==> src/rtl/mult_datapath.sv <==
// Shift-add multiplier datapath: holds the operands and accumulator, does one conditional add
// plus right shift per controller strobe, and captures the product on the rising edge of ready.
module mult_datapath #(
    parameter int WIDTH = 32
) (
    input  logic                 clk,
    input  logic                 rst,
    input  logic                 load,
    input  logic [WIDTH-1:0]     multiplicand,
    input  logic [WIDTH-1:0]     multiplier,
    input  logic                 wrctrl,
    input  logic                 addctrl,
    input  logic                 srtctrl,
    input  logic                 ready,
    output logic                 lsb,
    output logic [2*WIDTH-1:0]   product,
    output logic                 product_valid,
    output logic                 err
);

    localparam int CW = $clog2(WIDTH + 2);
    localparam logic [CW-1:0] CNT_DONE = CW'(WIDTH);
    localparam logic [CW-1:0] CNT_SAT  = CW'(WIDTH + 1);

    logic [WIDTH-1:0]   r_m;
    logic [2*WIDTH:0]   r_a;
    logic [CW-1:0]      r_cnt;
    logic               r_ready_q;
    logic [2*WIDTH-1:0] r_product;
    logic               r_product_valid;
    logic               r_err;

    logic [WIDTH:0]     w_sum;
    logic [CW-1:0]      w_cnt_inc;
    logic               w_capture;

    // Adder keeps its carry so the upper half never overflows before the shift.
    assign w_sum     = {1'b0, r_a[2*WIDTH-1:WIDTH]} + {1'b0, (addctrl ? r_m : '0)};
    assign w_cnt_inc = (r_cnt == CNT_SAT) ? r_cnt : r_cnt + 1'b1;
    assign w_capture = ready & ~r_ready_q;

    always_ff @(posedge clk) begin
        if (rst) begin
            r_m   <= '0;
            r_a   <= '0;
            r_cnt <= '0;
        end else if (load) begin
            r_m   <= multiplicand;
            r_a   <= {1'b0, {WIDTH{1'b0}}, multiplier};
            r_cnt <= '0;
        end else begin
            unique case ({wrctrl, srtctrl})
                2'b11: begin
                    r_a   <= {1'b0, w_sum, r_a[WIDTH-1:1]};
                    r_cnt <= w_cnt_inc;
                end
                2'b01: begin
                    r_a   <= {1'b0, r_a[2*WIDTH:1]};
                    r_cnt <= w_cnt_inc;
                end
                2'b10: r_a <= {w_sum, r_a[WIDTH-1:0]};
                default: ;
            endcase
        end
    end

    // Capture sees the pre-load accumulator and count, independent of load/op this cycle.
    always_ff @(posedge clk) begin
        if (rst) begin
            r_ready_q       <= 1'b0;
            r_product       <= '0;
            r_product_valid <= 1'b0;
            r_err           <= 1'b0;
        end else begin
            r_ready_q       <= ready;
            r_product_valid <= w_capture;
            if (w_capture) begin
                r_product <= r_a[2*WIDTH-1:0];
                r_err     <= r_err | (r_cnt != CNT_DONE);
            end
        end
    end

    assign lsb           = r_a[0];
    assign product       = r_product;
    assign product_valid = r_product_valid;
    assign err           = r_err;

endmodule

==> config.mk <==
export PLATFORM = asap7
export DESIGN_NAME = mult_datapath
export DESIGN_NICKNAME = d
export VERILOG_FILES = /design/src/rtl/mult_datapath.sv
export SDC_FILE = /design/constraint.sdc
export NUM_CORES = 1
export LEC_CHECK = 0
export BUFFER_PORTS_ARGS = -buffer_cell BUFx2_ASAP7_75t_R
export CORE_AREA = 1.5 1.5 20.4 20.6
export CORNER = TC
export CTS_CLUSTER_SIZE = 20
export DETAILED_ROUTE_END_ITERATION = 8
export DIE_AREA = 0 0 21.9 22.1
export PLACE_DENSITY = 0.65
export SYNTH_ARGS = -nofsm -noshare
export SYNTH_HDL_FRONTEND = slang
export SYNTH_SLANG_ARGS = --single-unit
==> constraint.sdc <==
# times in ps, capacitances in fF
create_clock -name clk -period 960 [get_ports clk]
set_clock_uncertainty 20 [all_clocks]
set_input_delay 48 -clock clk [delete_from_list [all_inputs] [get_ports clk]]
set_output_delay 48 -clock clk [all_outputs]
set_load 0.5 [all_outputs]
[Word level (Yosys, flattened, before mapping)]
Cells that the tools add are included.
W data, S select, Z words.
Word-level totals
  memory bits (read-only): 0
  word-level logic and storage cells: 29
  bits in registers: 170
  input bits: 71
  latch bits: 0
  memory bits (writable): 0
  output and inout port bits: 67
  memories kept: 0
Operators by class
  divide/modulo/power cells: 0
  shift operators: 0
  eq/ne operators: 6
  reduce and logical (&&, ||, !) cells: 6
  multiplexer cells: 3
  add/sub/neg operators: 2
  magnitude comparators: 0
  multipliers: 0
  bitwise operators: 4
Operators with widths (number)
  $pmux W65 S3: 1
  $mux W32: 2
  $add A32 B32 Y33: 1
  $add A6 B1 Y6 const B: 1
  $eq A6 B6 Y1 const B: 1
  $ne A6 B6 Y1 const B: 1
  $reduce_bool A3 Y1: 2
  $eq A2 B2 Y1 const B: 2
  $reduce_and A2 Y1: 2
  $reduce_or A2 Y1: 2
  $eq A2 B1 Y1 const B: 1
  $ne A2 B2 Y1 const B: 1
  $not A1 Y1: 2
  $and A1 B1 Y1: 1
  $or A1 B1 Y1: 1

[Longest topological paths before layout]
Gate-level depths: netlist of the first run.
  depth after elaboration: 4
  mapped depth: 14

[Least setup slack after synthesis of the first run]
No wires, ideal clock.
  path type: input to register
  from: input port addctrl
  to: register r_a[51]
  cell stages on the path: 14
  arrival: 442.2 ps
  path slack: 476.2 ps
  path buffers: 2
  data required time: 918.5 ps
  cell sequence: INVx2 BUFx2 BUFx2 OR2x2 FAx1 OA211x2 INVx1 AOI22x1 OA21x2 OA211x2 AO21x1 XNOR2x2 AO21x1 AOI211x1
Between the ends
  word-level cells in the longest chain between the ends: 3
RTL lines
  start: declaration: line 12  | input logic addctrl,
  $mux W32: line 38  | assign w_sum = {1'b0, r_a[2*WIDTH-1:WIDTH]} + {1'b0, (addctrl ? r_m : '0)};
  $add A32 B32 Y33: line 38
  $pmux W65 S3: line 52  | unique case ({wrctrl, srtctrl})
  end signal: assignment: line 49  | r_a <= {1'b0, {WIDTH{1'b0}}, multiplier};
  end signal: assignment: line 54  | r_a <= {1'b0, w_sum, r_a[WIDTH-1:1]};
  end signal: assignment: line 58  | r_a <= {1'b0, r_a[2*WIDTH:1]};
  end: declaration: line 26  | logic [2*WIDTH:0] r_a;
No other way between the ends. The select of a mux whose other input is x is not followed.
A chain may end at the register's enable or synchronous reset.

[Final worst setup path of the first run]
  from: register r_a[32]
  to: register r_a[51]
Between the ends
  word-level cells in the longest chain between the ends: 2
RTL lines (line)
  $add A32 B32 Y33: 38
  $pmux W65 S3: 52
No other way between the ends. The select of a mux whose other input is x is not followed.

==> results of run 1 <==
[stage by stage]
step                utilization (%)  std cells  total power [mW]  cell area (um2)  worst slack [ps]
detailed placement            46.38       1511            0.3500            165.2             434.7
global placement              46.38       1511            0.3498            165.2             433.4
finish                        51.23       1697            0.5443            182.5             486.1
CTS                           50.93       1682            0.5466            181.4             489.4
floorplan                         -       1329            0.3329            158.2             476.2
global route                  51.23       1697            0.5609            182.5             473.4
[worst paths after layout]
kind	start	to	slack [ps]	cells past startpoint
hold / removal	multiplicand[18]	r_m[18]$_SDFFE_PP0P_	4	4
setup / recovery	r_a[32]$_SDFFE_PP0P_	r_a[51]$_SDFFE_PP0P_	486	12
hold reg to reg	r_a[64]$_SDFFE_PP0P_	r_a[64]$_SDFFE_PP0P_	48	2
setup reg to reg	r_a[32]$_SDFFE_PP0P_	r_a[51]$_SDFFE_PP0P_	486	12
[registers in the layout (all words and copies together), names as in the netlist]
| register | cells |
|---|---|
| r_a | 65 |
| r_m | 32 |
| r_cnt | 6 |
| product | 64 |
| r_ready_q | 1 |
| err | 1 |
| product_valid | 1 |
[power by group through the flow]
stage               combinational [mW]  clock [mW]  sequential, mW
global placement                 0.103           0           0.246
global route                     0.121       0.200           0.240
finish                           0.115       0.191           0.239
floorplan                       0.0906           0           0.242
CTS                              0.114       0.193           0.239
detailed placement               0.104           0           0.246
[kinds of logic after synthesis]
family                   count (synthesis)  share of synthesized area, %
flip-flops                             170                         31.33
XOR/XNOR                                56                         5.686
AND/OR/NAND/NOR                        406                         22.81
AO/OA/AOI/OAI                          402                         28.56
adder cells (fa/ha/maj)                 23                         1.954
buffers and inverters                  272                         9.666
[layout make-up]
| class | instances | area [um2] |
|---|---|---|
| timing repair buffer | 297 | 21.87 |
| inverter | 171 | 7.538 |
| multi-input combinational | 887 | 93.36 |
| clock inverter | 12 | 1.852 |
| fill | 1963 | 173.7 |
| clock buffer | 20 | 4.214 |
| tap | 140 | 4.082 |
| sequential | 170 | 49.57 |
[critical path: cells and delay by family, from the launching register on]
kind / cells / cell delay (ps)
XOR/XNOR: 1 / 45
buffers and inverters: 1 / 17
adder cells (fa/ha/maj): 1 / 47
flip-flops: 1 / 61
AO/OA/AOI/OAI: 7 / 202
AND/OR/NAND/NOR: 2 / 59
[layout by cell type, fill, tap and decap left out, drive strengths merged, types with 12 or more instances in the layout]
cell type,n
XNOR2,40
AO32,29
INV,180
XOR2,16
OAI21,12
OA211,166
AO21,98
AND2,91
AOI211,15
AOI21,20
NAND2,159
AND3,36
OR3,29
OA21,39
BUF,317
NOR2,43
DFFHQN,170
OR2,29
MAJ,22
[per-layer routing]
layer / vias to the layer above / GRT usage (%)
M5: 0 / 1.957
M1: 4951 / -
M7: - / 0
M2: 6688 / 20.43
M4: 80 / 1.831
M3: 521 / 16.99
M6: 0 / 0
[timing repair]
| item | 4_1_cts | 5_1_grt |
|---|---|---|
| gates resized for setup | 0 | 0 |
| setup buffers | 0 | 0 |
| hold buffers | 139 | 15 |
| endpoints found under the hold margin | 68 | 15 |
==> results.md, run 1 <==
- CP max stage delay: 61 ps
- H-Tree Depth: 4
- PwrDens: 2982 nW/um2
- Worst Path Required: 1008 ps
- Die area: 484.0 um2
- Mapped Cells: 1329
- Gr ovfl total: 0
- GP Congestion: 0.5417
- Die Ht: 22.10 um
- Estimated wirelength of the detail-placed design: 2326 um
- Clock share of power: 35.0%
- Final Max Tran Viols: 0
- CP Class: register to register
- Vias in the first global route: 11043
- Gr usage total: 8.489%
- Static leakage: 161.1 nW
- Slew @ Worst Pin: 246.0 ps
- Clk Latency, worst-skew pair: 89 ps
- Fin. Hold Viols: 0
- Maximum vdd drop: 1226 uV
- Number of diodes: 0
- Internal power: 386.6 uW
- Max Fclk: 2110 MHz
- Top cells by area, synth: DFFHQNx1 (31%), OA211x2 (12%), NAND2x1 (8.7%)
- Status: complete, no violations
- Root buffer cell: BUFx4
- Core ar.: 356.2 um2
- Count of cell types in the netlist: 38
- I/O Buffers: 137
- Comb pwr share: 21.1%
- DR pass1 iterations: 6
- CTS Buf Count: 17
- Fin crit period: 473.9 ps
- Final setup fails: 0
- Layout Nets: 1616
- Worst path cell trace: OR2x2, OR2x2, FAx1, OA211x2, INVx1, AOI22x1, OA21x2, OA211x2, AO21x1, XNOR2x2, AO21x1, AOI211x1
- Leading area contributor after synthesis: DFFHQNx1
- Minimum hold slack: 3.893 ps
- Worst min path class: input port to register
- I/O Pins: 138
- Worst setup EP type: register
- Net load switching power: 157.5 uW
- Row cnt: 70
- DIE WIDTH: 21.90 um
- Post-synth top area share: 31.33%
- 1st-iter DRT viols: 280
- Unrepaired setup endpoints after global routing: no
- Slew HR: 23.11%
- Antenna Nets Post-Route: 0
- DR DRC count: 0
- Seq pwr share: 43.9%
- WL final: 3464 um
- Synth Register Bits: 170
- Share of post-route cells with drive strength above 1: 47.46%
- M4 Wirelength: 242 um
- Uppermost layer routed: M5
- Vias: 12240
- Worst Path Arrival: 522 ps
- Sequential area share after synthesis: 31.33%
- Netlist Area Pre-Place: 158.2 um2
- M2 Routed Length: 1487 um
- Wirelength per Cell: 2.041 um
- Routed vias/inst: 7.213
- Setup tns final: 0 ps
- Asr flop ratio synth: 0%
- Post-synth top cells: DFFHQNx1 (170), INVx1 (170), OA211x2 (166)
- CTS tree: done
- Clk buf depth: 2
- Synth Flop Type: DFFHQNx1
- Clk sinks: 170
- Mapped Nets: 1401
- Warnings, synthesis: 1
- DR WL M3: 1649 um
- Crit start category: register
- Pin count of the biggest net entering global routing: 131
- Switching Fraction: 28.95%
- Crit-path max FO: 4
- Crit share post-route: 49.37%
- Max Cap Viol: 0
- Slowest CP cell: DFFHQNx1
- Area grow syn2layout: 15.33%
- First-pass GRT wire length: 5450 um
- Worst-path clk slew: 20 ps
- Starting Density: 44.42%
- Syn_area_per_cell: 0.1191 um2
No activity file was read; power rests on OpenSTA's default activity.
==> inputs of run 2 (changes only) <==
==> config.mk (replaced) <==
export PLATFORM = asap7
export DESIGN_NAME = mult_datapath
export DESIGN_NICKNAME = d
export VERILOG_FILES = /design/src/rtl/mult_datapath.sv
export SDC_FILE = /design/constraint.sdc
export NUM_CORES = 1
export LEC_CHECK = 0
export ABC_AREA = 1
export BUFFER_PORTS_ARGS = -buffer_cell BUFx2_ASAP7_75t_R
export CORE_AREA = 1.5 1.5 21.1 21.3
export CORNER = TC
export CTS_CLUSTER_SIZE = 20
export DETAILED_ROUTE_END_ITERATION = 8
export DIE_AREA = 0 0 22.6 22.8
export SYNTH_ARGS = -nofsm -noshare
export SYNTH_HDL_FRONTEND = slang
export SYNTH_SLANG_ARGS = --single-unit
==> constraint.sdc (replaced) <==
# times in ps, capacitances in fF
create_clock -name clk -period 439 [get_ports clk]
set_clock_uncertainty 20 [all_clocks]
set_input_delay 21.95 -clock clk [delete_from_list [all_inputs] [get_ports clk]]
set_output_delay 21.95 -clock clk [all_outputs]
set_load 0.5 [all_outputs]
==> results.md, run 2 <==
- Area grow syn2layout: 23.28%
- Slew HR: 36.82% (+14 points)
- Setup tns final: 0 ps (unchanged)
- I/O Pins: 138 (unchanged)
- Root buffer cell: BUFx4
- DIE WIDTH: 22.60 um (+3.2%)
- Core ar.: 380.0 um2 (+6.7%)
- Crit-path max FO: 4 (unchanged)
- DR DRC count: 0 (unchanged)
- Commonest non-fill, non-tap cells in the layout: BUFx2 (432), INVx1 (254), NAND2x1 (174)
- Final Max Tran Viols: 0 (unchanged)
- Resized cells post-CTS: 0 (unchanged)
- CTS tree: done
- Routed vias/inst: 6.906 (-4.3%)
- Pin count of the biggest net entering global routing: 71 (-46%)
- Die area: 515.3 um2 (+6.5%)
- Max Cap Viol: 0 (unchanged)
- Count of cell types in the netlist: 41 (+7.9%)
- Crit start category: register
- Mapped Nets: 1537 (+9.7%)
- Clk buf depth: 2 (unchanged)
- Commonest non-fill, non-tap cell in the layout: BUFx2
- Worst R2R End: r_a[57]$_SDFFE_PP0P_
- Share of post-route cells with drive strength above 1: 42.10% (-5.4 points)
- Setup Buffers After CTS: 0 (unchanged)
- Worst Path Required: 500 ps (-509 ps)
- Asr flop ratio synth: 0% (unchanged)
- Number of diodes: 0 (unchanged)
- Placed inst area: 180.1 um2 (+9.0%)
- Worst min path class: input port to register
- Maximum vdd drop: 2801 uV (+130%)
- Minimum hold slack: 5.646 ps (+1.754 ps)
- Vias: 13970 (+14%)
- Worst-path clk slew: 19 ps (about the same)
- Clk Latency, worst-skew pair: 90 ps (about the same)
- M4 Wirelength: 346 um (+43%)
- Estimated wirelength of the detail-placed design: 3146 um (+35%)
- Crit share post-route: 92.34% (+43 points)
- Sequential area share after synthesis: 29.11% (-2.2 points)
- Mapped Cells: 1465 (+10%)
- FF-to-FF setup slack: 34 ps (-452 ps)
- Max FFs per register: 65 (unchanged)
- GP Congestion: 0.6282 (+16%)
- Gr usage total: 10.04% (+1.5 points)
- Fin crit period: 405.4 ps (-68.58 ps)
- Gr ovfl total: 0 (unchanged)
- M2 Routed Length: 1806 um (+21%)
- Synth Register Bits: 170 (unchanged)
- Post-synth top cells: INVx1 (256), NAND2x1 (174), DFFHQNx1 (170)
- Post-synth top area share: 29.11% (-2.2 points)
- Warnings, synthesis: 1 (unchanged)
- 1st-iter DRT viols: 251 (-10%)
- Leading area contributor after synthesis: DFFHQNx1
- DR WL M3: 2034 um (+23%)
- Power, Total: 1.297 mW (+140%)
- Final setup fails: 0 (unchanged)
- Clk sinks: 170 (unchanged)
- Worst setup EP type: register
- Syn_area_per_cell: 0.1162 um2 (-2.4%)
- PwrDens: 6181 nW/um2 (+110%)
- Unrepaired setup endpoints after global routing: no
- CTS Buf Count: 17 (unchanged)
- Filler instances: 2135 (+8.8%)
- Starting Density: 44.81% (+0.38 points)
- Most flops, register: r_a
- Wirelength per Cell: 2.119 um (+3.8%)
- WL final: 4287 um (+24%)
- Top cells by area, synth: DFFHQNx1 (29%), OA21x2 (9.0%), NAND2x1 (8.9%)
- Hold path depth: 6 (+2)
- Worst Hold Launch: multiplicand[21]
- Static leakage: 184.6 nW (+15%)
- Layout Nets: 1938 (+20%)
- Max Fclk: 2467 MHz (+17%)
- Worst-case reg-to-reg path depth: 13 (+1)
- I/O Buffers: 137 (unchanged)
- Slew @ Worst Pin: 202.2 ps (-43.85 ps)
- Design Area, Final: 209.9 um2 (+15%)
- CP Class: register to register
- DR pass1 iterations: 4 (-2)
- First-pass GRT wire length: 6720 um (+23%)
- Min-Delay Endpoint: r_m[21]$_SDFFE_PP0P_
- Antenna Nets Post-Route: 0 (unchanged)
- Row cnt: 72 (+2.9%)
- Reg2reg start: r_a[48]$_SDFFE_PP0P_
- Netlist Area Pre-Place: 170.3 um2 (+7.6%)
- Fin. Hold Viols: 0 (unchanged)
- Die Ht: 22.80 um (+3.2%)
- Status: complete, no violations
- Vias in the first global route: 12740 (+15%)
- Synth Flop Type: DFFHQNx1
- H-Tree Depth: 4 (unchanged)
- Worst Path Arrival: 466 ps (-56 ps)
- Most numerous cell in the Yosys netlist: INVx1
==> run 2: cell families after synthesis <==
kind of cell               Yosys count  share of synthesized area, %
xor gates and xnor gates            24                         2.269
DFF                                170                         29.11
adders and majority gates            1                        0.1199
and+or+nand+nor                    409                         23.92
AOI/OAI and AO/OA                  518                         33.52
buffers and inverters              343                         11.05
==> run 2: layout make-up <==
type                    instances  area (um2)  area share [%]
clock inverters                 9       2.508           1.195
flip-flops and latches        170       49.57           23.62
well taps                     144       4.199           2.000
clock buffers                  23       5.759           2.744
inverters                     266       11.91           5.675
multi-input cells             952       101.9           48.53
repair buffers                459       34.09           16.24
==> run 2: repair_timing <==
| action | in CTS | in global routing |
|---|---|---|
| hold buffers | 295 | 0 |
| endpoints found under the setup margin | 0 | 0 |
| hold endpoints to repair | 87 | 0 |
==> run 2: where the power goes <==
group | switching, mW | internal, mW
clock network | 0.209 | 0.298
logic | 0.143 | 0.139
registers | 0.0189 | 0.490
==> run 2: how the worst max path moves through the flow <==
| stage | startpoint | to | slack (ps) |
|---|---|---|---|
| finish | r_a[48]$_SDFFE_PP0P_ | r_a[57]$_SDFFE_PP0P_ | 34 |
| global route | r_a[48]$_SDFFE_PP0P_ | r_a[61]$_SDFFE_PP0P_ | 21 |
| CTS | r_a[48]$_SDFFE_PP0P_ | r_a[61]$_SDFFE_PP0P_ | 40 |
| detailed placement | addctrl | r_a[61]$_SDFFE_PP0P_ | 28 |
| global placement | addctrl | r_a[61]$_SDFFE_PP0P_ | 30 |
| floorplan | addctrl | r_a[49]$_SDFFE_PP0P_ | 66 |
==> run 2: critical path: stages, from the launching register on <==
cell and delay, ps:
DFFHQNx1 69, INVx1 36, AND3x1 39, NOR2x1 25
NAND2x1 30, NOR2x1 30, NAND2x1 29, NOR2x1 26
INVx2 11, NOR2x1 13, OAI21x1 16, NAND2x1 16
NAND2x1 16, AOI21x1 15
==> run 2: per-stage QoR <==
stage | util (%) | std cells | worst slack, ps
finish | 55.24 | 2023 | 33.64
floorplan | - | 1465 | 66.25
detailed placement | 47.40 | 1696 | 28.26
global route | 55.24 | 2023 | 21.08
global placement | 47.40 | 1696 | 29.75
CTS | 55.24 | 2023 | 39.84
==> run 2: metal layers <==
metal / global-route usage (%) / share of wire (%)
M2: 24.56 / 42
M3: 19.82 / 47
M4: 1.930 / 8.1
M5: 2.450 / 2.3
M6: 0 / 0
M7: 0 / 0
==> inputs of run 3 (changes only) <==
--- a/config.mk
+++ b/config.mk
@@ -12,6 +12,7 @@
 export CTS_CLUSTER_SIZE = 20
 export DETAILED_ROUTE_END_ITERATION = 8
 export DIE_AREA = 0 0 22.6 22.8
+export GPL_TIMING_DRIVEN = 0
 export SYNTH_ARGS = -nofsm -noshare
 export SYNTH_HDL_FRONTEND = slang
 export SYNTH_SLANG_ARGS = --single-unit
==> results.md, run 3 (synthesis gave the netlist of run 2 again) <==
- Max Cap Viol: 0 (unchanged)
- Final Max Tran Viols: 0 (unchanged)
- Unrepaired setup endpoints after global routing: no
- Resized cells post-CTS: 0 (unchanged)
- Setup tns final: 0 ps (unchanged)
- Worst min path class: input port to register
- Switching Fraction: 29.17% (+0.55 points)
- FF+latch area: 49.57 um2 (unchanged)
- Maximum vdd drop: 2488 uV (-11%)
- DR pass1 iterations: 4 (unchanged)
- Commonest non-fill, non-tap cells in the layout: BUFx2 (469), INVx1 (256), NAND2x1 (174)
- Root buffer cell: BUFx4
- Die Ht: 22.80 um (unchanged)
- Slew @ Worst Pin: 96.14 ps (-106.0 ps)
- Crit-path max FO: 5 (+1)
- Estimated wirelength of the detail-placed design: 3654 um (+16%)
- Worst Path Arrival: 468 ps (+2 ps)
- Hold path depth: 6 (unchanged)
- First-pass GRT wire length: 7095 um (+5.6%)
- Minimum hold slack: 4.435 ps (-1.211 ps)
- Routed vias/inst: 6.938 (+0.48%)
- Worst Path Required: 492 ps (-8 ps)
- Worst-case reg-to-reg path depth: 11 (-2)
- Seq pwr share: 40.0% (+0.8 points)
- Antenna Nets Post-Route: 0 (unchanged)
- Row cnt: 72 (unchanged)
- PwrDens: 6029 nW/um2 (-2.5%)
- Slew HR: 69.96% (+33 points)
- CP Class: register to register
- Number of diodes: 0 (unchanged)
- Layout Nets: 1962 (+1.2%)
- CTS Buf Count: 17 (unchanged)
- M2 Routed Length: 1985 um (+9.9%)
- Pin count of the biggest net entering global routing: 17 (-76%)
- H-Tree Depth: 4 (unchanged)
- Clk Latency, worst-skew pair: 89 ps (about the same)
- Crit share post-route: 94.59% (+2.3 points)
- Static leakage: 185.7 nW (+0.60%)
- DIE WIDTH: 22.60 um (unchanged)
- Crit start category: register
- Die area: 515.3 um2 (unchanged)
- Most flops, register: r_a
- Placed insts: 1744 (+2.8%)
- Utilization after layout: 55.51% (+0.27 points)
- Area grow syn2layout: 23.88%
- Clk buf depth: 2 (unchanged)
- M4 Wirelength: 374 um (+8.1%)
- CTS tree: done
- Reg2reg start: r_a[32]$_SDFFE_PP0P_
- Comb pwr share: 23.0% (+1.3 points)
- Commonest non-fill, non-tap cell in the layout: BUFx2
- Fin crit period: 415.3 ps (+9.905 ps)
- GP Congestion: 0.6514 (+3.7%)
- Net load switching power: 370.9 uW (about the same)
- Area of the multi-input gates: 101.9 um2 (unchanged)
- Max Fclk: 2408 MHz (-2.4%)
- 1st-iter DRT viols: 189 (-25%)
- Starting Density: 44.81% (unchanged)
- Vias: 14203 (+1.7%)
- WL final: 4710 um (+9.9%)
- Final setup fails: 0 (unchanged)
- Status: complete, no violations
- Worst setup EP type: register
- Wirelength per Cell: 2.301 um (+8.6%)
- Internal power: 900.5 uW (-2.7%)
- Share of post-route cells with drive strength above 1: 42.72% (+0.63 points)
- Core ar.: 380.0 um2 (unchanged)
- Gr ovfl total: 0 (unchanged)
- Vias in the first global route: 13026 (+2.2%)
- Final non-filler cell total: 2047 (+1.2%)
- Max FFs per register: 65 (unchanged)
- Worst Hold Launch: multiplicand[10]
- I/O Buffers: 135 (-1.5%)
- I/O Pins: 138 (unchanged)
- DR WL M3: 2251 um (+11%)
- Worst-path clk slew: 19 ps (about the same)
- Filler instances: 2140 (+0.23%)
- DR DRC count: 0 (unchanged)
- FF-to-FF setup slack: 24 ps (-10 ps)
- Clk sinks: 170 (unchanged)
- Fin. Hold Viols: 0 (unchanged)
- Gr usage total: 10.85% (+0.81 points)
- Clock share of power: 37.0% (-2.0 points)
- Start point of the critical path: r_a[32]$_SDFFE_PP0P_
==> run 3: cell types whose count changed in the layout (fill, tap and decap cells not counted), sizes merged <==
cell,previous run,this run
BUF,482,507
INV,268,271
CKINVDC,7,3
==> run 3: critical path: stages, from the launching register on <==
cell and delay (ps):
DFFHQNx1 59, INVx1 25, NAND3x1 39, FAx1 38
NAND3x1 39, AOI21x1 27, AOI21x1 34, OAI21x1 27
AOI21x1 23, XOR2x1 33, AOI21x1 16, AOI21x1 16
==> run 3: routing by layer <==
metal,track usage [%],vias up
M7,0,-
M5,2.183,2
M3,21.81,728
M6,0,0
M2,26.57,7720
M4,1.997,101
M1,-,5652
==> run 3: path summary, 6_finish.rpt <==
check | end
max reg2reg | r_a[50]$_SDFFE_PP0P_
min | r_m[10]$_SDFFE_PP0P_
min reg2reg | err$_SDFFE_PP0P_
max | r_a[50]$_SDFFE_PP0P_
==> run 3: stage by stage <==
stage / area, um2 / total power, mW / worst slack [ps]
floorplan: 170.3 / 0.7165 / 66.25
global placement: 184.3 / 0.7723 / 17.64
detailed placement: 184.3 / 0.7727 / 17.58
CTS: 210.6 / 1.274 / 25.96
global route: 210.9 / 1.306 / 7.412
finish: 210.9 / 1.272 / 23.73
==> run 3: power groups by stage <==
stage | Combinational [mW] | Clock, mW | Sequential, mW
3_5_place_dp | 0.248 | 0 | 0.525
6_report | 0.292 | 0.471 | 0.509
3_3_place_gp | 0.247 | 0 | 0.525
5_1_grt | 0.306 | 0.490 | 0.510
2_1_floorplan | 0.194 | 0 | 0.523
4_1_cts | 0.291 | 0.474 | 0.509
==> run 3: timing repair <==
action,4_1_cts,5_1_grt
hold endpoints to repair,88,5
hold buffers,266,5
setup buffers,0,0
setup endpoints to repair,0,0
==> run 3: final cells by class <==
| class | count | area share (%) |
|---|---|---|
| Buffer | 77 | 3.297 |
| Inverter | 266 | 5.627 |
| Timing Repair Buffer | 406 | 14.03 |
| Multi-Input combinational cell | 952 | 48.30 |
| Clock buffer | 24 | 2.523 |
| Clock inverter | 8 | 0.7327 |
| Sequential cell | 170 | 23.50 |
| Tap cell | 144 | 1.991 |
